**src/rtl/answer_countdown_pkg.sv**
```systemverilog
// Shared types and helpers for the quiz round timer: FSM states, BCD digits,
// and the BCD countdown arithmetic.
package answer_countdown_pkg;

  typedef enum logic [1:0] {
    IDLE,
    GRAB,
    ANSWER,
    DONE
  } state_t;

  typedef logic [3:0] bcd_t;

  typedef struct packed {
    bcd_t tens;
    bcd_t ones;
  } bcd_pair_t;

  // Decrement a two-digit BCD value, saturating at 00.
  function automatic bcd_pair_t bcd_dec(input bcd_pair_t d);
    bcd_pair_t r;
    r = d;
    if (d.ones != 4'd0) begin
      r.ones = d.ones - 4'd1;
    end else if (d.tens != 4'd0) begin
      r.tens = d.tens - 4'd1;
      r.ones = 4'd9;
    end
    return r;
  endfunction

  function automatic bcd_pair_t to_bcd(input int unsigned v);
    bcd_pair_t r;
    r.tens = 4'(v / 10);
    r.ones = 4'(v % 10);
    return r;
  endfunction

endpackage

```
**src/rtl/answer_countdown_if.sv**
```systemverilog
// Round control and display signals between the host/selector side and the
// round timer.
interface answer_countdown_if;
  import answer_countdown_pkg::*;

  logic Start;
  logic Timer_Start;
  logic TimeOver_Block;
  logic Time_Up;
  logic Buzzer_Timeout;
  bcd_t Sec_Tens;
  bcd_t Sec_Ones;

  modport master (
    output Start, Timer_Start,
    input  TimeOver_Block, Time_Up, Buzzer_Timeout, Sec_Tens, Sec_Ones
  );

  modport slave (
    input  Start, Timer_Start,
    output TimeOver_Block, Time_Up, Buzzer_Timeout, Sec_Tens, Sec_Ones
  );
endinterface

```
**src/rtl/answer_countdown_tick_gen.sv**
```systemverilog
// One-second prescaler: counts 0..TICK_DIV-1 and flags the last count.
module tick_gen #(
  parameter int unsigned TICK_DIV = 50_000_000
) (
  input  logic CLK,
  input  logic RSTn,
  input  logic clr,
  output logic tick
);
  localparam int unsigned CW = $clog2(TICK_DIV);
  localparam logic [CW-1:0] LAST = CW'(TICK_DIV - 1);

  logic [CW-1:0] cnt;

  always_ff @(posedge CLK or negedge RSTn) begin
    if (!RSTn) begin
      cnt <= '0;
    end else if (clr || cnt == LAST) begin
      cnt <= '0;
    end else begin
      cnt <= cnt + CW'(1);
    end
  end

  assign tick = (cnt == LAST);
endmodule

```
**src/rtl/answer_countdown.sv**
```systemverilog
// Round timer: grab window, answer window, expiry flags, timeout buzzer and
// two-digit BCD seconds display.
module answer_countdown
  import answer_countdown_pkg::*;
#(
  parameter int unsigned TICK_DIV    = 50_000_000,
  parameter int unsigned GRAB_SEC    = 20,
  parameter int unsigned ANSWER_SEC  = 30,
  parameter int unsigned BUZZ_CYCLES = 25_000_000
) (
  input  logic                CLK,
  input  logic                RSTn,
  answer_countdown_if.slave   bus
);
  localparam int unsigned BW = $clog2(BUZZ_CYCLES + 1);
  localparam logic [BW-1:0] BUZZ_LOAD = BW'(BUZZ_CYCLES);
  localparam bcd_pair_t GRAB_BCD   = to_bcd(GRAB_SEC);
  localparam bcd_pair_t ANSWER_BCD = to_bcd(ANSWER_SEC);
  localparam bcd_pair_t ONE_BCD    = '{tens: 4'd0, ones: 4'd1};

  state_t        state_q, state_d;
  bcd_pair_t     dig_q, dig_d;
  logic          tob_q, tob_d;
  logic          tu_q, tu_d;
  logic          buzz_q, buzz_d;
  logic [BW-1:0] bcnt_q, bcnt_d;
  logic          tick;
  logic          pre_clr;

  tick_gen #(.TICK_DIV(TICK_DIV)) u_tick (
    .CLK  (CLK),
    .RSTn (RSTn),
    .clr  (pre_clr),
    .tick (tick)
  );

  always_ff @(posedge CLK or negedge RSTn) begin
    if (!RSTn) begin
      state_q <= IDLE;
      dig_q   <= '0;
      tob_q   <= 1'b0;
      tu_q    <= 1'b0;
      buzz_q  <= 1'b0;
      bcnt_q  <= '0;
    end else begin
      state_q <= state_d;
      dig_q   <= dig_d;
      tob_q   <= tob_d;
      tu_q    <= tu_d;
      buzz_q  <= buzz_d;
      bcnt_q  <= bcnt_d;
    end
  end

  always_comb begin
    state_d = state_q;
    dig_d   = dig_q;
    tob_d   = tob_q;
    tu_d    = tu_q;
    buzz_d  = buzz_q;
    bcnt_d  = bcnt_q;

    if (bus.Start) begin
      state_d = IDLE;
      dig_d   = '0;
      tob_d   = 1'b0;
      tu_d    = 1'b0;
      buzz_d  = 1'b0;
      bcnt_d  = '0;
    end else begin
      unique case (state_q)
        IDLE: begin
          if (bus.Timer_Start) begin
            state_d = ANSWER;
            dig_d   = ANSWER_BCD;
          end else begin
            state_d = GRAB;
            dig_d   = GRAB_BCD;
          end
        end
        GRAB: begin
          // A lock arriving on the final tick still takes precedence over expiry.
          if (bus.Timer_Start) begin
            state_d = ANSWER;
            dig_d   = ANSWER_BCD;
          end else if (tick) begin
            dig_d = bcd_dec(dig_q);
            if (dig_q == ONE_BCD) begin
              state_d = DONE;
              tob_d   = 1'b1;
              buzz_d  = 1'b1;
              bcnt_d  = BUZZ_LOAD;
            end
          end
        end
        ANSWER: begin
          if (tick) begin
            dig_d = bcd_dec(dig_q);
            if (dig_q == ONE_BCD) begin
              state_d = DONE;
              tu_d    = 1'b1;
              buzz_d  = 1'b1;
              bcnt_d  = BUZZ_LOAD;
            end
          end
        end
        DONE: begin
          if (bcnt_q > BW'(1)) begin
            bcnt_d = bcnt_q - BW'(1);
          end else begin
            bcnt_d = '0;
            buzz_d = 1'b0;
          end
        end
        default: state_d = IDLE;
      endcase
    end
  end

  // Prescaler restarts on every state entry and is held clear while idle.
  assign pre_clr = bus.Start || (state_q == IDLE) || (state_d != state_q);

  assign bus.TimeOver_Block = tob_q;
  assign bus.Time_Up        = tu_q;
  assign bus.Buzzer_Timeout = buzz_q;
  assign bus.Sec_Tens       = dig_q.tens;
  assign bus.Sec_Ones       = dig_q.ones;
endmodule

```
**src/flat_wrapper.sv**
```systemverilog
// flat-port wrapper written by rule: the top's interface ports become plain ports
module answer_countdown_flat import answer_countdown_pkg::*;
#(
  parameter int unsigned TICK_DIV    = 50_000_000,
  parameter int unsigned GRAB_SEC    = 20,
  parameter int unsigned ANSWER_SEC  = 30,
  parameter int unsigned BUZZ_CYCLES = 25_000_000
)
  (CLK, RSTn, bus_Start, bus_Timer_Start, bus_TimeOver_Block, bus_Time_Up, bus_Buzzer_Timeout, bus_Sec_Tens, bus_Sec_Ones);
  answer_countdown_if bus_i ();
  input  logic CLK;
  input  logic RSTn;
  input wire logic [$bits(bus_i.Start)-1:0] bus_Start;
  input wire logic [$bits(bus_i.Timer_Start)-1:0] bus_Timer_Start;
  output wire logic [$bits(bus_i.TimeOver_Block)-1:0] bus_TimeOver_Block;
  output wire logic [$bits(bus_i.Time_Up)-1:0] bus_Time_Up;
  output wire logic [$bits(bus_i.Buzzer_Timeout)-1:0] bus_Buzzer_Timeout;
  output wire logic [$bits(bus_i.Sec_Tens)-1:0] bus_Sec_Tens;
  output wire logic [$bits(bus_i.Sec_Ones)-1:0] bus_Sec_Ones;
  assign bus_i.Start = bus_Start;
  assign bus_i.Timer_Start = bus_Timer_Start;
  assign bus_TimeOver_Block = bus_i.TimeOver_Block;
  assign bus_Time_Up = bus_i.Time_Up;
  assign bus_Buzzer_Timeout = bus_i.Buzzer_Timeout;
  assign bus_Sec_Tens = bus_i.Sec_Tens;
  assign bus_Sec_Ones = bus_i.Sec_Ones;
  answer_countdown #(.TICK_DIV(TICK_DIV), .GRAB_SEC(GRAB_SEC), .ANSWER_SEC(ANSWER_SEC), .BUZZ_CYCLES(BUZZ_CYCLES)) u_core (.CLK(CLK), .RSTn(RSTn), .bus(bus_i));
endmodule
```
**config.mk**
```make
export PLATFORM = ihp-sg13g2
export DESIGN_NAME = answer_countdown_flat
export DESIGN_NICKNAME = d
export VERILOG_FILES = /design/src/rtl/answer_countdown_pkg.sv /design/src/rtl/answer_countdown_if.sv /design/src/rtl/answer_countdown_tick_gen.sv /design/src/rtl/answer_countdown.sv /design/src/flat_wrapper.sv
export SDC_FILE = /design/constraint.sdc
export NUM_CORES = 1
export LEC_CHECK = 0
export BUFFER_PORTS_ARGS = -buffer_cell sg13g2_buf_2
export CORE_MARGIN = 22
export CORE_UTILIZATION = 35
export CTS_CLUSTER_DIAMETER = 60
export DETAILED_ROUTE_END_ITERATION = 10
export PLACE_DENSITY_LB_ADDON = 0.08
export SLEW_MARGIN = 25
export SYNTH_ARGS = -nofsm -noshare
export SYNTH_HDL_FRONTEND = slang
export SYNTH_HIERARCHICAL = 1
export SYNTH_SLANG_ARGS = --single-unit
```
**constraint.sdc**
```tcl
create_clock -name CLK -period 2.15 [get_ports CLK]
set_input_delay 0.215 -clock CLK [delete_from_list [all_inputs] [get_ports CLK]]
set_output_delay 0.215 -clock CLK [all_outputs]
set_load 0.02 [all_outputs]
```
==> results of run 1 <==
[flip-flops by register name, indices dropped and copies added, names as in the netlist]
name                       count
u_core/bcnt_q                 25
u_core/bus.Buzzer_Timeout      1
u_core/bus.Sec_Ones            4
u_core/bus.Sec_Tens            4
u_core/bus.TimeOver_Block      1
u_core/bus.Time_Up             1
u_core/state_q                 2
u_core/u_tick/cnt             26
[synthesized netlist by cell type (6+ instances only)]
master	n
or4_1	6
nor4_1	13
and3_1	6
xnor2_1	6
or3_1	12
a21o_1	12
nand4_1	16
nand2_1	20
nand3_1	8
nor2_1	22
o21ai_1	61
a22oi_1	10
dfrbpq_1	64
nor3_1	24
and2_1	12
buf_2	8
nand2b_1	6
a221oi_1	19
a21oi_1	17
inv_1	17
buf_1	8
[worst max-delay path by stage]
stage                             to  cells past startpoint             startpoint  slack, ns
3_5_place_dp   u_core/u_tick/cnt[18]                      9  u_core/u_tick/cnt[17]       0.13
5_1_grt        u_core/u_tick/cnt[18]                     10  u_core/u_tick/cnt[17]       0.09
6_report       u_core/u_tick/cnt[18]                     10  u_core/u_tick/cnt[17]       0.24
2_1_floorplan  u_core/u_tick/cnt[14]                     12   u_core/u_tick/cnt[0]       0.31
4_1_cts        u_core/u_tick/cnt[18]                      9   u_core/u_tick/cnt[8]       0.14
3_3_place_gp   u_core/u_tick/cnt[18]                      9  u_core/u_tick/cnt[17]       0.22
[kinds of logic after synthesis]
family / synth area share
compound gates: 0.186
xor+xnor: 0.0236
buf+inv: 0.0656
flops: 0.463
mux: 0.0107
simple gates: 0.252
[critical path, cell delays in order (launching register included)]
cell,delay [ns]
dfrbpq_1,0.24
and3_1,0.19
nand4_1,0.20
nor4_2,0.17
buf_2,0.13
nand4_1,0.18
o21ai_1,0.14
o21ai_1,0.08
nand2b_1,0.15
buf_1,0.22
a221oi_1,0.09
[power by group]
part / total [mW] / switching (mW) / internal (mW)
Clock: 1.54 / 0.432 / 1.11
Combinational: 0.221 / 0.145 / 0.0756
Sequential: 1.69 / 0.0276 / 1.66
[layout make-up]
cell class | instances | area [sq um] | share of cell area
Clock buffer | 17 | 749 | 0.0984
Multi-Input combinational cell | 302 | 3200 | 0.420
Sequential cell | 64 | 3140 | 0.412
Timing Repair Buffer | 57 | 443 | 0.0581
Inverter | 17 | 92.5 | 0.0121
[routing by layer]
metal   global-route usage  wire, um  vias up
Metal1                   -         -     1672
Metal2               0.135      6760     1534
Metal3              0.0840      5710       36
Metal4                   0       169        0
Metal5                   0         0        -
[repair_timing]
action                                  CTS  global route
endpoints found under the setup margin    0             7
setup buffers                             0             2
resized for setup                         0             0
[metrics by stage]
stage / cells / utilization / hold WS, ns / setup WS, ns / power (mW)
5_1_grt: 457 / 0.404 / 0.0933 / 0.0948 / 3.56
3_3_place_gp: 438 / 0.363 / 0.271 / 0.216 / 1.93
6_report: 457 / 0.404 / 0.110 / 0.235 / 3.45
4_1_cts: 455 / 0.403 / 0.0925 / 0.135 / 3.48
3_5_place_dp: 438 / 0.363 / 0.276 / 0.127 / 1.92
2_1_floorplan: 409 / - / 0.277 / 0.311 / 1.86
==> results.py, run 1 <==
metrics = {
    "synthesis": {
        "synth_top_area_share": 0.463,
        "synthFlopType": "dfrbpq_1",
        "synth_area_leader_cell": "dfrbpq_1",
        "synthesis.area_sq_mm": 0.00678,
        "synth.distinct_cells": 36,
        "synthCells": 409,
        "syn_nets": 413,
        "seq_area_frac_synth": 0.463,
        "ys_seq_elements": 64,
        "avgSynthCellArea_sq_um": 16.6,
        "yosys_warnings": 5,
        "synth_area_leaders": "dfrbpq_1, o21ai_1, a221oi_1, nor3_1, nand4_1",
    },
    "worst_setup_path": {
        "cp-start-kind": "flop",
        "critical_path_class": "reg2reg",
        "arrival_ns": 2.06,
        "worst-r2r-cell-count": 10,
        "cp.required_ns": 2.30,
        "r2r_slack_ns": 0.24,
        "regToRegStartpoint": "u_core/u_tick/cnt[17]",
        "r2r_end": "u_core/u_tick/cnt[18]",
        "cp-end-kind": "flop",
        "worst-path-max-fanout": 8,
    },
    "sta": {
        "drv_fanout": 1,
        "max_slew_margin": 0.840,
        "slew_violations": 0,
        "timing.final.crit_share": 0.891,
        "post-route-min-period_ns": 1.91,
        "setup_viol": 0,
        "fin_tns_setup_ns": 0,
        "skew_ns": 0.00321,
        "hold_violations": 0,
        "worst_pin_slew_ns": 0.402,
        "rsz0062_at_grt": "false",
        "clock.fmax_mhz": 522,
    },
    "final_layout": {
        "final_cell_mix": "dfrbpq_1, o21ai_1, buf_1",
        "antennaDiodeCount": 0,
        "area_growth_pct": 12.4,
        "nets": 463,
        "final_area_sq_mm": 0.00762,
        "drive_gt1_frac": 0.101,
        "final_common_cell": "dfrbpq_1",
        "fill_cells": 1158,
    },
    "floorplanning": {
        "die_h_um": 183,
        "n_tap_cell": 0,
        "pin_count": 15,
        "rows": 36,
        "dieArea_sq_mm": 0.0335,
        "start_util": 0.359,
        "die_w_um": 183,
        "core_sq_mm": 0.0189,
    },
    "power": {
        "leakage_nw": 746,
        "ir_drop_v": 0.0106,
        "power_density_mw_per_mm2": 453,
    },
    "place": {
        "gp_congestion": 0.476,
        "portBuffers": 14,
        "place_hpwl_mm": 9.25,
        "dpl_cell_area_sq_mm": 0.00685,
    },
    "drt": {
        "firstDrtPassIters": 4,
        "viasPerCell": 7.09,
        "drt_first_iter_violations": 204,
        "drtAntennaViolNets": 0,
        "drc": 0,
        "routed_wl_mm": 12.6,
        "vias": 3242,
        "avgRoutedWirePerCell_um": 27.7,
    },
    "clock_network": {
        "clk_pin_slew_ns": 0.03,
        "clock-sinks": 64,
        "cts_buffers": 17,
        "cts_root_buf": "buf_8",
        "cts_buffer_depth": 2,
        "clock_latency_ns": 0.29,
        "htree_levels": 4,
        "cts_tree": "built",
        "ctsHoldBuffers": 0,
    },
    "global_route": {
        "grt_max_degree": 17,
        "gr-total-overflow": 0,
        "grt_pass1_wl_mm": 20.5,
        "antenna_found_initial": 0,
        "track_usage": 0.0534,
        "grt_pass1_vias": 3279,
    },
    "worst_hold_path": {
        "hold_end": "u_core/state_q[0]",
        "hold_start": "bus_Timer_Start",
        "holdPathStages": 2,
        "hp-class": "in2reg",
    },
    "run_status": {
        "status": "complete, but fails checks",
        "violations": "max-fanout violations",
    },
    "job": {
        "drv_cap": 0,
    },
}
Note: power is estimated with default switching activity, not from simulation.
==> run 2: changes to the inputs <==
CORE_MARGIN = 24   (was 22)
CORE_UTILIZATION = 42   (was 35)
==> results.py, run 2 (same netlist as run 1, synthesis figures left out) <==
metrics = {
    "power": {
        "clock_power_share": 0.318,
        "leakage_nw": 539,
        "switching_share": 0.180,
        "switchingPower_mw": 0.504,
        "ir_drop_v": 0.00393,
        "power_density_mw_per_mm2": 386,
        "intPower_mw": 2.30,
        "p_seq_frac": 0.603,
        "comb_power_share": 0.079,
    },
    "global_route": {
        "track_usage": 0.0552,
        "gr-total-overflow": 0,
        "grt-busiest-layer": "Metal2",
        "grt_pass1_vias": 3280,
        "grt_max_degree": 17,
        "gr-usage-metal3": 0.0875,
        "grt_pass1_wl_mm": 19.9,
        "antenna_found_initial": 0,
        "grt.metal2_usage": 0.137,
        "use_metal4": 0.00144,
    },
    "sta": {
        "hold_violations": 0,
        "finalHoldWorstSlack_ns": 0.0668,
        "max_slew_margin": 0.840,
        "skew_ns": 0.0117,
        "setup_viol": 0,
        "post-route-min-period_ns": 1.90,
        "fin_tns_setup_ns": 0,
        "drv_fanout": 1,
        "worst_pin_slew_ns": 0.401,
        "rsz0062_at_grt": "false",
        "slew_violations": 0,
        "clock.fmax_mhz": 528,
        "timing.final.crit_share": 0.882,
    },
    "floorplanning": {
        "dieArea_sq_mm": 0.0306,
        "die_w_um": 175,
        "die_h_um": 175,
        "rows": 32,
        "n_tap_cell": 0,
        "pin_count": 15,
        "core_sq_mm": 0.0153,
        "start_util": 0.442,
    },
    "worst_setup_path": {
        "cp_num_buf_inv": 3,
        "worst-path-max-fanout": 7,
        "cp-start-kind": "flop",
        "arrival_ns": 2.08,
        "cp.required_ns": 2.34,
        "crit_path_top_delay_cell": "dfrbpq_1",
        "critical_path_class": "reg2reg",
        "cp-end-kind": "flop",
        "path_cells": "and3_1, nand4_1, nor4_2, buf_2, nand4_1, o21ai_1, o21ai_1, nand2b_1, buf_2, buf_8, a221oi_1",
        "critPathMaxStageDelay_ns": 0.24,
        "critPathTopFamily": "simple AND/OR/NAND/NOR gates",
    },
    "final_layout": {
        "largest-register": "u_core/u_tick/cnt",
        "fill_cells": 892,
        "nets": 460,
        "final_cell_mix": "dfrbpq_1, o21ai_1, buf_1",
        "reg_top3": "u_core/u_tick/cnt x26, u_core/bcnt_q x25",
        "multi_input_area_sq_mm": 0.00320,
        "largest_reg_flops": 26,
        "drive_gt1_frac": 0.106,
        "antennaDiodeCount": 0,
        "regArea_sq_mm": 0.00314,
        "area_growth_pct": 7.07,
        "final_common_cell": "dfrbpq_1",
    },
    "clock_network": {
        "clk_pin_slew_ns": 0.03,
        "cts_buffers": 17,
        "clock_latency_ns": 0.34,
        "clock-sinks": 64,
        "cts_root_buf": "buf_4",
        "cts_buffer_depth": 2,
        "cts_tree": "built",
        "htree_levels": 4,
    },
    "drt": {
        "viasPerCell": 7.19,
        "avgRoutedWirePerCell_um": 26.5,
        "drt_first_iter_violations": 225,
        "routed_wl_mm": 12.0,
        "drtAntennaViolNets": 0,
        "vias": 3264,
        "drc": 0,
        "firstDrtPassIters": 4,
    },
    "place": {
        "place_hpwl_mm": 8.83,
        "gp_congestion": 0.455,
        "portBuffers": 14,
    },
    "worst_hold_path": {
        "hp-class": "in2reg",
    },
    "job": {
        "drv_cap": 0,
    },
    "run_status": {
        "violations": "max-fanout violations",
        "status": "complete, but fails checks",
    },
}
## run 2: cell types whose count changed in the layout (fill, tap and decap cells not counted), sizes merged
cell	change
buf	-3
## run 2: final cells by class
type,instances,area share
clock buffers,17,0.0540
inverters,17,0.0128
multi-input cells,302,0.441
flip-flops and latches,64,0.432
repair buffers,54,0.0605
## run 2: per-layer routing
metal,share of wire,up-vias,routed length [um]
Metal5,0,-,0
Metal2,0.53,1522,6340
Metal3,0.45,63,5380
Metal4,0.025,0,298
Metal1,-,1679,-
## run 2: final timing paths
path / from / endpoint / slack [ns] / cells past startpoint
max in group asynchronous: RSTn / u_core/bcnt_q[23] / 1.46 / 3
min in group asynchronous: RSTn / u_core/bcnt_q[13] / 0.12 / 1
max: u_core/u_tick/cnt[17] / u_core/u_tick/cnt[23] / 0.25 / 11
max reg2reg: u_core/u_tick/cnt[17] / u_core/u_tick/cnt[23] / 0.25 / 11
min: bus_Timer_Start / u_core/state_q[0] / 0.07 / 2
min reg2reg: u_core/bus.TimeOver_Block / u_core/bus.TimeOver_Block / 0.28 / 2
## run 2: per-stage QoR
| step | std cells | total power, mW | area (sq um) | worst slack, ns | utilization |
|---|---|---|---|---|---|
| 3_5_place_dp | 436 | 1.92 | 6860 | 0.186 | 0.447 |
| 4_1_cts | 453 | 2.83 | 7250 | 0.178 | 0.473 |
| 2_1_floorplan | 409 | 1.86 | 6780 | 0.311 | - |
| 3_3_place_gp | 436 | 1.92 | 6860 | 0.258 | 0.447 |
| 5_1_grt | 454 | 2.91 | 7260 | 0.0729 | 0.473 |
| 6_report | 454 | 2.80 | 7260 | 0.255 | 0.473 |
## run 2: worst reg2reg max path: cells and delay by family, from the launching register on
family          cells  stage delay [ns]
simple gates        5             0.86
compound gates      3             0.25
buf+inv             3             0.41
flops               1             0.24
## run 2: repair_timing
action | CTS | global route
gates resized for setup | 0 | 0
setup buffers | 0 | 1
setup endpoints to repair | 0 | 8
endpoints found under the hold margin | 0 | 0
hold buffers | 0 | 0
## run 2: power groups by stage
stage	logic (mW)	clock network (mW)	registers, mW
floorplan	0.158	0	1.70
global placement	0.221	0	1.70
detailed placement	0.221	0	1.70
CTS	0.222	0.921	1.69
global route	0.249	0.971	1.69
finish	0.222	0.892	1.69
==> run 3: changes to the inputs <==
ABC_AREA = 1   (was unset)
==> results.py, run 3 <==
metrics = {
    "place": {
        "place_inst": 464,
        "gp_congestion": 0.455,
        "portBuffers": 14,
        "dpl_cell_area_sq_mm": 0.00646,
        "place_hpwl_mm": 7.25,
    },
    "global_route": {
        "gr-total-overflow": 0,
        "grt_pass1_vias": 2946,
        "antenna_found_initial": 0,
        "grt_pass1_wl_mm": 16.4,
        "track_usage": 0.0488,
        "grt_max_degree": 17,
    },
    "clock_network": {
        "clock_latency_ns": 0.34,
        "cts_tree": "built",
        "htree_levels": 4,
        "clk_pin_slew_ns": 0.03,
        "clock-sinks": 64,
        "ctsHoldBuffers": 0,
        "cts_buffer_depth": 2,
        "cts_root_buf": "buf_4",
        "cts_buffers": 17,
    },
    "sta": {
        "fin_tns_setup_ns": 0,
        "finalHoldWorstSlack_ns": 0.106,
        "hold_violations": 0,
        "setup_viol": 0,
        "skew_ns": 0.0121,
        "max_slew_margin": 0.902,
        "clock.fmax_mhz": 519,
        "timing.final.crit_share": 0.896,
        "drv_fanout": 1,
        "post-route-min-period_ns": 1.93,
        "slew_violations": 0,
        "worst_pin_slew_ns": 0.246,
    },
    "final_layout": {
        "nets": 495,
        "regArea_sq_mm": 0.00314,
        "instances_no_fill": 489,
        "final_common_cell": "nand2_1",
        "multi_input_area_sq_mm": 0.00275,
        "final_cell_mix": "nand2_1, nor2_1, dfrbpq_1",
        "final_area_sq_mm": 0.00694,
        "fill_cells": 877,
        "largest_reg_flops": 26,
        "reg_top3": "u_core/u_tick/cnt x26, u_core/bcnt_q x25",
        "antennaDiodeCount": 0,
        "drive_gt1_frac": 0.125,
        "largest-register": "u_core/u_tick/cnt",
        "area_growth_pct": 11.6,
        "final_util": 0.488,
    },
    "synthesis": {
        "synth-simple-area-share": 0.325,
        "yosys-top-cells-count": "nand2_1, nor2_1, dfrbpq_1",
        "synth_comb_area_leader": "simple AND/OR/NAND/NOR gates",
        "synthCells": 432,
        "synth_top_area_share": 0.504,
        "synth.distinct_cells": 28,
        "syn_nets": 436,
        "avgSynthCellArea_sq_um": 14.4,
        "synth_area_leader_cell": "dfrbpq_1",
        "synth-xor-area-share": 0.0280,
        "yosys_warnings": 5,
        "synthesis.area_sq_mm": 0.00622,
        "synth_most_common_cell": "nand2_1",
        "ys_seq_elements": 64,
        "synthFlopType": "dfrbpq_1",
        "synth_compound_gate_area_share": 0.0858,
        "seq_area_frac_synth": 0.504,
        "synthMuxAreaShare": 0,
        "synth_area_leaders": "dfrbpq_1, nand2_1, nor2_1, o21ai_1, nor3_1",
    },
    "worst_setup_path": {
        "r2r_slack_ns": 0.22,
        "worst-path-max-fanout": 8,
        "worst-r2r-cell-count": 15,
        "critical_path_class": "reg2reg",
        "cp.required_ns": 2.35,
        "cp-start-kind": "flop",
        "arrival_ns": 2.12,
        "cp-end-kind": "flop",
    },
    "drt": {
        "routed_wl_mm": 9.74,
        "avgRoutedWirePerCell_um": 19.9,
        "drt_first_iter_violations": 119,
        "viasPerCell": 5.88,
        "drc": 0,
        "firstDrtPassIters": 4,
        "wl_metal2_mm": 5.06,
        "vias": 2876,
        "drtAntennaViolNets": 0,
        "wl_metal4_um": 148,
        "dr_wl_metal3_mm": 4.54,
    },
    "power": {
        "ir_drop_v": 0.00592,
        "power_density_mw_per_mm2": 423,
        "leakage_nw": 481,
    },
    "run_status": {
        "violations": "max-fanout violations",
        "status": "complete, but fails checks",
    },
    "job": {
        "drv_cap": 0,
    },
    "floorplanning": {
        "die_h_um": 170,
        "rows": 31,
        "die_w_um": 170,
        "start_util": 0.437,
        "pin_count": 15,
        "n_tap_cell": 0,
        "dieArea_sq_mm": 0.0288,
        "core_sq_mm": 0.0142,
    },
    "worst_hold_path": {
        "hp-class": "in2async",
    },
}
-- run 3: cell types whose count changed after synthesis, sizes merged, moves of 10 or more --
cell	change
buf	-20
or3	-16
nand2	+57
inv	+36
nor3	+13
o21ai	-24
nand3	+14
nor2	+51
and2	-10
a21o	-12
a221oi	-19
nor4	-15
-- run 3: layer usage --
layer,up-vias,GRT usage,share of wire
Metal5,-,0,0
Metal2,1279,0.114,0.52
Metal3,29,0.0833,0.47
Metal1,1568,-,-
Metal4,0,0.00125,0.015
-- run 3: where the power goes --
part	internal [mW]	switching (mW)	total, mW
clock network	0.560	0.327	0.887
registers	1.70	0.0400	1.74
logic	0.118	0.191	0.308
total	2.38	0.558	2.93
-- run 3: through the flow --
step	setup slack, ns	power, mW
after floorplan	0.215	1.98
after CTS	0.109	2.95
after global placement	0.201	2.06
after detailed placement	0.118	2.06
after global routing	-0.00410	3.05
final	0.223	2.93
-- run 3: timing repair --
action | 4_1_cts | 5_1_grt
endpoints found under the hold margin | 0 | 0
setup buffers | 0 | 8
gates resized for setup | 0 | 5
endpoints found under the setup margin | 0 | 27
-- run 3: cell type report --
| type | instances | share of cell area |
|---|---|---|
| flip-flops and latches | 64 | 0.452 |
| repair buffers | 46 | 0.0533 |
| multi-input cells | 309 | 0.396 |
| clock buffers | 17 | 0.0564 |
| inverters | 53 | 0.0429 |
-- run 3: kinds of logic (layout without fill, tap and decap cells) --
kind of cell           after synthesis  after routing
XOR/XNOR                            12             12
flip-flops                          64             64
AO/OA/AOI/OAI                       58             58
AND/OR/NAND/NOR                    239            239
buffers and inverters               59            116
-- run 3: final timing paths --
path                                       start                     end
max                         u_core/u_tick/cnt[0]   u_core/u_tick/cnt[22]
min                                         RSTn  u_core/bus.Sec_Tens[1]
max reg2reg                 u_core/u_tick/cnt[0]   u_core/u_tick/cnt[22]
min reg2reg                u_core/u_tick/cnt[22]   u_core/u_tick/cnt[22]
max in group asynchronous                   RSTn   u_core/u_tick/cnt[18]
min in group CLK                 bus_Timer_Start       u_core/state_q[0]
-- run 3: critical path, stage by stage (launching register included) --
cell      delay, ns
dfrbpq_1       0.21
nand3_1        0.15
nor3_2         0.15
nand2_1        0.07
inv_1          0.06
nand2_1        0.09
nor4_2         0.13
inv_1          0.07
o21ai_1        0.13
nand2_1        0.09
o21ai_1        0.05
nand3_1        0.16
nor2_2         0.10
inv_2          0.09
buf_2          0.14
nor3_1         0.12
